<file path="config.mk">
export PLATFORM = ihp-sg13g2
export DESIGN_NAME = isa_io_master
export DESIGN_NICKNAME = d
export VERILOG_FILES = /design/src/rtl/isa_io_master.sv
export SDC_FILE = /design/constraint.sdc
export NUM_CORES = 1
export LEC_CHECK = 0
export BUFFER_PORTS_ARGS = -buffer_cell sg13g2_buf_2
export CORE_MARGIN = 24
export CORE_UTILIZATION = 37
export DETAILED_ROUTE_END_ITERATION = 10
export GPL_ROUTABILITY_DRIVEN = 0
export MAX_ROUTING_LAYER = Metal4
export PLACE_DENSITY_LB_ADDON = 0.3
export SKIP_LAST_GASP = 1
export SLEW_MARGIN = 40
export SYNTH_ARGS = -nofsm -noshare
export SYNTH_HDL_FRONTEND = slang
export SYNTH_SLANG_ARGS = --single-unit
</file>
<file path="constraint.sdc">
create_clock -name clk -period 3.6 [get_ports clk]
set_input_delay 0.54 -clock clk [delete_from_list [all_inputs] [get_ports clk]]
set_output_delay 0.54 -clock clk [all_outputs]
set_load 0.02 [all_outputs]
</file>
<file path="src/rtl/isa_io_master.sv">
// isa_io_master: host-side ISA I/O cycle generator.
// Runs one IOR/IOW cycle at a time: address setup with AEN low, a strobe phase
// that IOCHRDY may stretch (bounded by a timeout), an address/data hold phase,
// then a one-clock completion pulse carrying read data and the timeout flag.
module isa_io_master #(
    parameter int unsigned SETUP_CYC   = 2,
    parameter int unsigned STROBE_CYC  = 4,
    parameter int unsigned HOLD_CYC    = 1,
    parameter int unsigned RDY_TIMEOUT = 255
) (
    input  logic       clk,
    input  logic       rst_n,
    // request side
    input  logic       req_valid,
    output logic       req_ready,
    input  logic       req_write,
    input  logic [9:0] req_addr,
    input  logic [7:0] req_wdata,
    // response side
    output logic       rsp_valid,
    output logic [7:0] rsp_rdata,
    output logic       rsp_timeout,
    // ISA bus
    output logic [9:0] SA,
    output logic [7:0] SD_out,
    output logic       SD_oe,
    input  logic [7:0] SD_in,
    output logic       IOR,
    output logic       IOW,
    output logic       AEN,
    input  logic       IOCHRDY
);

    typedef enum logic [2:0] {
        StIdle,
        StSetup,
        StStrobe,
        StWaitRdy,
        StHold,
        StResp
    } state_e;

    localparam logic [3:0] SetupCnt   = 4'(SETUP_CYC);
    localparam logic [3:0] StrobeCnt  = 4'(STROBE_CYC);
    localparam logic [3:0] HoldCnt    = 4'(HOLD_CYC);
    localparam logic [9:0] TimeoutCnt = 10'(RDY_TIMEOUT);

    state_e     state_q, state_d;
    logic [3:0] cnt_q, cnt_d;        // phase counter, terminal count is 1
    logic [9:0] tcnt_q, tcnt_d;      // clocks spent in the IOCHRDY wait
    logic [9:0] tcnt_inc;
    logic       to_q, to_d;          // IOCHRDY timeout seen this cycle
    logic       write_q, write_d;
    logic       ready_q, ready_d;
    logic [9:0] sa_q, sa_d;
    logic       aen_q, aen_d;
    logic       ior_q, ior_d;
    logic       iow_q, iow_d;
    logic       sd_oe_q, sd_oe_d;
    logic [7:0] sd_out_q, sd_out_d;
    logic [7:0] rdata_q, rdata_d;
    logic       rdy_meta_q, rdy_sync_q;
    logic       release_strobe;

    // Bring the asynchronous IOCHRDY into the clk domain.
    always_ff @(posedge clk or negedge rst_n) begin
        if (!rst_n) begin
            rdy_meta_q <= 1'b0;
            rdy_sync_q <= 1'b0;
        end else begin
            rdy_meta_q <= IOCHRDY;
            rdy_sync_q <= rdy_meta_q;
        end
    end

    // FSM state, counters and registered bus/response outputs.
    always_ff @(posedge clk or negedge rst_n) begin
        if (!rst_n) begin
            state_q  <= StIdle;
            cnt_q    <= 4'd0;
            tcnt_q   <= 10'd0;
            to_q     <= 1'b0;
            write_q  <= 1'b0;
            ready_q  <= 1'b0;
            sa_q     <= 10'd0;
            aen_q    <= 1'b1;
            ior_q    <= 1'b1;
            iow_q    <= 1'b1;
            sd_oe_q  <= 1'b0;
            sd_out_q <= 8'd0;
            rdata_q  <= 8'd0;
        end else begin
            state_q  <= state_d;
            cnt_q    <= cnt_d;
            tcnt_q   <= tcnt_d;
            to_q     <= to_d;
            write_q  <= write_d;
            ready_q  <= ready_d;
            sa_q     <= sa_d;
            aen_q    <= aen_d;
            ior_q    <= ior_d;
            iow_q    <= iow_d;
            sd_oe_q  <= sd_oe_d;
            sd_out_q <= sd_out_d;
            rdata_q  <= rdata_d;
        end
    end

    assign tcnt_inc = tcnt_q + 10'd1;

    // Next-state logic: sequence setup, strobe, ready-wait and hold phases.
    always_comb begin
        state_d        = state_q;
        cnt_d          = cnt_q;
        tcnt_d         = tcnt_q;
        to_d           = to_q;
        write_d        = write_q;
        sa_d           = sa_q;
        aen_d          = aen_q;
        ior_d          = ior_q;
        iow_d          = iow_q;
        sd_oe_d        = sd_oe_q;
        sd_out_d       = sd_out_q;
        rdata_d        = rdata_q;
        release_strobe = 1'b0;

        unique case (state_q)
            StIdle: begin
                // ready_q is only ever set while idle, so it gates the accept.
                if (req_valid && ready_q) begin
                    write_d  = req_write;
                    sa_d     = req_addr;
                    aen_d    = 1'b0;
                    sd_oe_d  = req_write;
                    sd_out_d = req_wdata;
                    to_d     = 1'b0;
                    cnt_d    = SetupCnt;
                    state_d  = StSetup;
                end
            end
            StSetup: begin
                if (cnt_q == 4'd1) begin
                    ior_d   = write_q;
                    iow_d   = !write_q;
                    cnt_d   = StrobeCnt;
                    state_d = StStrobe;
                end else begin
                    cnt_d = cnt_q - 4'd1;
                end
            end
            StStrobe: begin
                if (cnt_q == 4'd1) begin
                    if (rdy_sync_q) begin
                        release_strobe = 1'b1;
                    end else begin
                        tcnt_d  = 10'd0;
                        state_d = StWaitRdy;
                    end
                end else begin
                    cnt_d = cnt_q - 4'd1;
                end
            end
            StWaitRdy: begin
                // A target that becomes ready on the last allowed clock wins.
                if (rdy_sync_q) begin
                    release_strobe = 1'b1;
                end else if (tcnt_inc == TimeoutCnt) begin
                    to_d           = 1'b1;
                    release_strobe = 1'b1;
                end else begin
                    tcnt_d = tcnt_inc;
                end
            end
            StHold: begin
                if (cnt_q == 4'd1) begin
                    aen_d   = 1'b1;
                    sd_oe_d = 1'b0;
                    state_d = StResp;
                end else begin
                    cnt_d = cnt_q - 4'd1;
                end
            end
            StResp: begin
                state_d = StIdle;
            end
            default: begin
                state_d = StIdle;
            end
        endcase

        // Strobe release edge: reads capture SD_in here, timed out or not.
        if (release_strobe) begin
            ior_d   = 1'b1;
            iow_d   = 1'b1;
            if (!write_q) begin
                rdata_d = SD_in;
            end
            cnt_d   = HoldCnt;
            state_d = StHold;
        end

        ready_d = (state_d == StIdle);
    end

    assign req_ready   = ready_q;
    assign rsp_valid   = (state_q == StResp);
    assign rsp_timeout = rsp_valid & to_q;
    assign rsp_rdata   = rdata_q;
    assign SA          = sa_q;
    assign SD_out      = sd_out_q;
    assign SD_oe       = sd_oe_q;
    assign IOR         = ior_q;
    assign IOW         = iow_q;
    assign AEN         = aen_q;

    // Bus-level safety properties.
    a_one_strobe: assert property (@(posedge clk) disable iff (!rst_n) (ior_q || iow_q));
    a_read_no_drive: assert property (@(posedge clk) disable iff (!rst_n) (sd_oe_q -> write_q));

endmodule

</file>
Yosys cells after proc, flatten, opt, wreduce, memory -nomap -nowiden

Index checks and enable logic that the tools add are counted.

Bits in registers: 52
Output and inout port bits: 33

$add $sub $neg: 2
Equal/unequal tests: 16
Muxes and demuxes: 37
Bitwise operators: 2
Reductions and logical operators: 18

Operators with widths:

| operator                                             | number |
|---|---|
| two-way mux 10 bit                                   | 4 |
| one-hot mux 10 bit (2 select lines)                  | 1 |
| two-way mux 3 bit                                    | 6 |
| two-way mux 1 bit                                    | 16 |
| two-way mux 4 bit                                    | 4 |
| one-hot mux 3 bit (5 select lines)                   | 1 |
| != test 2 bit, second input constant                 | 7 |
| one-hot mux 4 bit (3 select lines)                   | 1 |
| adder 10 x 1 -> 10 bit, second input constant        | 1 |
| equality test 10 x 8 -> 1 bit, second input constant | 1 |
| nonzero test 2 bit                                   | 5 |
| one-hot mux 1 bit (2 select lines)                   | 4 |
| equality test 3 x 2 -> 1 bit, second input constant  | 2 |
| equality test 3 bit, second input constant           | 2 |
| zero test 3 bit                                      | 2 |
| != test 3 bit, second input constant                 | 2 |
| AND reduction 2 bit                                  | 3 |
| AND reduction 3 bit                                  | 2 |
| AND reduction 5 bit                                  | 1 |
| equality test 4 x 1 -> 1 bit, second input constant  | 1 |
| AND reduction 4 bit                                  | 1 |
| nonzero test 4 bit                                   | 1 |
| subtractor 4 x 1 -> 4 bit, second input constant     | 1 |
| equality test 3 x 1 -> 1 bit, second input constant  | 1 |
| 5 further kinds                                      | 5 |

Depth between registers and ports, before layout

Depth after elaboration: 7
Gate-level depth with buffers: 7
Gate-level depth less buffers: 5

Worst setup path after synthesis

Ideal clock, no wire load.

Path kind: reg-to-output
From: reg state_q[1]
To: out rsp_timeout
Data arrival time: 0.763 ns
Slack: 2.297 ns
Stages on the path, launching flop included: 5
Path buffers: 1
Path through: dfrbpq_1 -> buf_4 -> nand2b_1 -> nor2_1 -> and2_1

Word-level cells in the longest chain between the ends: 2

Ends and longest elaborated chain:

| element                | RTL line | RTL |
|---|---|---|
| start, declared        | 48       | `state_e state_q, state_d;` |
| start signal, assigned | 79       | `state_q <= StIdle;` |
| start signal, assigned | 93       | `state_q <= state_d;` |
| equality test 3 bit    | 206      | `assign rsp_valid = (state_q == StResp);` |
| net rsp_valid          | 20       | `output logic rsp_valid,` |
| AND 1 bit              | 207      | `assign rsp_timeout = rsp_valid & to_q;` |
| end, declared          | 22       | `output logic rsp_timeout,` |

The timed path passes the listed nets, and every way through them passes these cells.

Final worst setup path

From: reg state_q[2]
To: reg sa_q[1], in the netlist SA[1]

Word-level cells in the longest chain between the ends: 2

Ends and longest elaborated chain:

| element                              | RTL line | RTL |
|---|---|---|
| zero test 3 bit                      | 127      | `unique case (state_q)` |
| AND reduction 2 bit (no source line) | n/a      |  |
| end signal, assigned                 | 85       | `sa_q <= 10'd0;` |
| end signal, assigned                 | 99       | `sa_q <= sa_d;` |
| end, declared                        | 55       | `logic [9:0] sa_q, sa_d;` |

Every way passes these cells.
A chain may end at the register's enable or synchronous reset.

==> flow_metrics.env <==
export IMPL_hold_depth=0
export IMPL_max_stage_delay_ps=250
export IMPL_drv_fanout=0
export IMPL_ant_nets=0
export IMPL_intPower_mw=1.48
export IMPL_start_util_pct=38.6
export IMPL_syn_nets=260
export IMPL_wl_per_cell_um=25.8
export IMPL_drive_gt1_share_pct=25.1
export IMPL_grt_pass1_wl_um=12400
export IMPL_first_pass_iters=4
export IMPL_status="finished clean"
export IMPL_grt_overflow_total=0
export IMPL_route_metal4_wl_um=113
export IMPL_drc=0
export IMPL_antenna_found_initial=0
export IMPL_die_area_um2=24900
export IMPL_clkPwrFrac_pct=10.6
export IMPL_grt_pass1_vias=2003
export IMPL_synth_seq_cells=52
export IMPL_cts_setup_buffers=0
export IMPL_cts_buffer_depth=2
export IMPL_cap_violations=0
export IMPL_skew_ps=6.43
export IMPL_cp_required_ps=3710
export IMPL_slew_viol_final=0
export IMPL_p_per_area_nw_per_um2=393
export IMPL_cp_slowest_cell="buf_1"
export IMPL_grt_setup_unrepaired="no"
export IMPL_num_rows=28
export IMPL_rr_worst_depth=6
export IMPL_totalWireLength_um=8010
export IMPL_cts_tree="done"
export IMPL_cp_depth=6
export IMPL_numCtsBuffers=9
export IMPL_layout_min_cycle_time_ps=1600
export IMPL_syn_to_final_growth_pct=15.7
export IMPL_drtIter0Drc=89
export IMPL_hp_class="flip-flop to flip-flop"
export IMPL_holdWs_ps=192
export IMPL_grt_max_degree=9
export IMPL_wl_metal2_um=4160
export IMPL_p_seq_share_pct=58.5
export IMPL_tap_cells=0
export IMPL_synth_cell_types=29
export IMPL_swShare_pct=27.1
export IMPL_hold_buffers=0
export IMPL_maxSlewHeadroom_pct=82.7
export IMPL_final_nets=340
export IMPL_cts_resized=0
export IMPL_portBuffers=63
export IMPL_leakage_nw=425
export IMPL_critPathArrivalTime_ps=1720
export IMPL_postSynthCellCount=229
export IMPL_path_cells="or3_1 -> nor2_2 -> buf_1 -> buf_1 -> buf_1 -> mux2_1"
export IMPL_insertion_delay_ps=230
export IMPL_yosysSeqAreaShare_pct=57.0
export IMPL_yosysTopAreaCellShare_pct=57.0
export IMPL_cts_sinks=52
export IMPL_avgViaCountPerCell=5.98
export IMPL_power_mw=2.03
export IMPL_synth_top_area_cell="dfrbpq_1"
export IMPL_finalHoldViolCount=0
export IMPL_combinationalPowerShare_pct=30.9
export IMPL_ctsHtreeMaxLevel=3
export IMPL_syn_area_um2=4470
export IMPL_start_kind="flip-flop"
export IMPL_synthTopCellsByArea="dfrbpq_1, mux2_1, o21ai_1"
export IMPL_tns_ps=0
export IMPL_die_w_um=158
export IMPL_cp_common_cell="buf_1"
export IMPL_antenna_cells=0
export IMPL_num_vias=1860
export IMPL_clk_pin_slew_ps=50
export IMPL_p_sw_mw=0.550
export IMPL_worst_pin_slew_ps=434
export IMPL_ir_worst_vdd_mv=2.53
export IMPL_top_layer="Metal4"
export IMPL_avgSynthCellArea_um2=19.5
export IMPL_crit_family="buffers and inverters"
export IMPL_metal3_length_um=3740
export IMPL_fp_dieH_um=158
export IMPL_crit_fanout=8
export IMPL_cts_root_buf="buf_4"
export IMPL_boundaryPins=64
export IMPL_setup_viol=0
export IMPL_ys_warnings_count=1
export IMPL_fmax_ghz=0.624
export IMPL_dp_final_hpwl_um=6370
export IMPL_core_um2=11600
export IMPL_grt_usage_pct=6.22
export IMPL_crit_buf_inv=3
export IMPL_worstSetupPathType="flip-flop to flip-flop"
export IMPL_finalCritPeriodShare_pct=44.5
export IMPL_end_kind="flip-flop"
power by group through the flow:
stage          logic (mW)  clock network (mW)  registers, mW
2_1_floorplan       0.366                   0           1.26
3_3_place_gp        0.630                   0           1.20
3_5_place_dp        0.639                   0           1.20
4_1_cts             0.638               0.225           1.19
5_1_grt             0.690               0.247           1.21
6_report            0.628               0.215           1.19
placed cells by master (no fill, tap or decap), types with 2 or more instances in the layout:
| cell type | n |
|---|---|
| or3_1 | 2 |
| nor4_1 | 6 |
| o21ai_1 | 21 |
| mux2_1 | 29 |
| buf_2 | 63 |
| a21o_1 | 6 |
| a221oi_1 | 3 |
| dfrbpq_1 | 52 |
| nor2b_1 | 3 |
| nor2_1 | 13 |
| inv_1 | 17 |
| nand2b_1 | 8 |
| and2_1 | 9 |
| nor2_2 | 4 |
| nor3_1 | 9 |
| buf_1 | 16 |
| nand3_1 | 3 |
| nand2_1 | 10 |
| buf_4 | 9 |
| a21oi_1 | 17 |
| nand4_1 | 4 |
registers in the layout (all words and copies together), names as in the netlist, 3 cells and up:
signal and flops:
rsp_rdata 8, SA 10, state_q 3, tcnt_q 10
cnt_q 4, SD_out 8
path summary, 6_finish.rpt:
path / slack [ps] / from / end
max in group asynchronous: 2310 / rst_n / SA[3]
min in group asynchronous: 550 / rst_n / cnt_q[1]
hold reg to reg: 190 / rdy_meta_q / rdy_sync_q
setup / recovery: 2000 / state_q[2] / SA[1]
setup reg to reg: 2000 / state_q[2] / SA[1]
hold / removal: 190 / rdy_meta_q / rdy_sync_q
through the flow:
stage | instances | utilization (%) | cell area (µm²) | setup slack (ps)
2_1_floorplan | 229 | - | 4470 | 2300
6_report | 311 | 44.6 | 5170 | 2000
5_1_grt | 311 | 44.6 | 5170 | 1860
3_3_place_gp | 298 | 43.3 | 5020 | 1820
3_5_place_dp | 298 | 43.3 | 5020 | 1800
4_1_cts | 311 | 44.6 | 5170 | 1990
logic make-up after synthesis:
| kind of cell | after synthesis | synth area share [%] |
|---|---|---|
| mux | 29 | 11.8 |
| buf+inv | 23 | 4.71 |
| compound gates | 48 | 10.6 |
| simple gates | 76 | 15.6 |
| flops | 52 | 57.0 |
| xor+xnor | 1 | 0.325 |
cell usage after synthesis, drive strengths merged:
library cell / number
a21o: 6
a21oi: 17
a221oi: 3
a22oi: 1
and2: 9
and4: 1
buf: 10
dfrbpq: 52
inv: 13
mux2: 29
nand2: 10
nand2b: 8
nand3: 3
nand3b: 1
nand4: 4
nor2: 17
nor2b: 4
nor3: 9
nor4: 6
o21ai: 21
or2: 2
or3: 2
xor2: 1
layout make-up:
class                           instances  area, µm²
Multi-Input combinational cell        154       1710
Clock inverter                          4       21.8
Clock buffer                            9        131
Sequential cell                        52       2550
Inverter                               13       70.8
Timing Repair Buffer                   79        688
Fill cell                             701       6410
layer usage:
| metal | track usage, % | vias to the layer above |
|---|---|---|
| Metal1 | - | 1001 |
| Metal2 | 10.5 | 838 |
| Metal5 | - | - |
| Metal3 | 7.73 | 21 |
| Metal4 | 0 | 0 |
No activity file was read; power rests on OpenSTA's default activity.
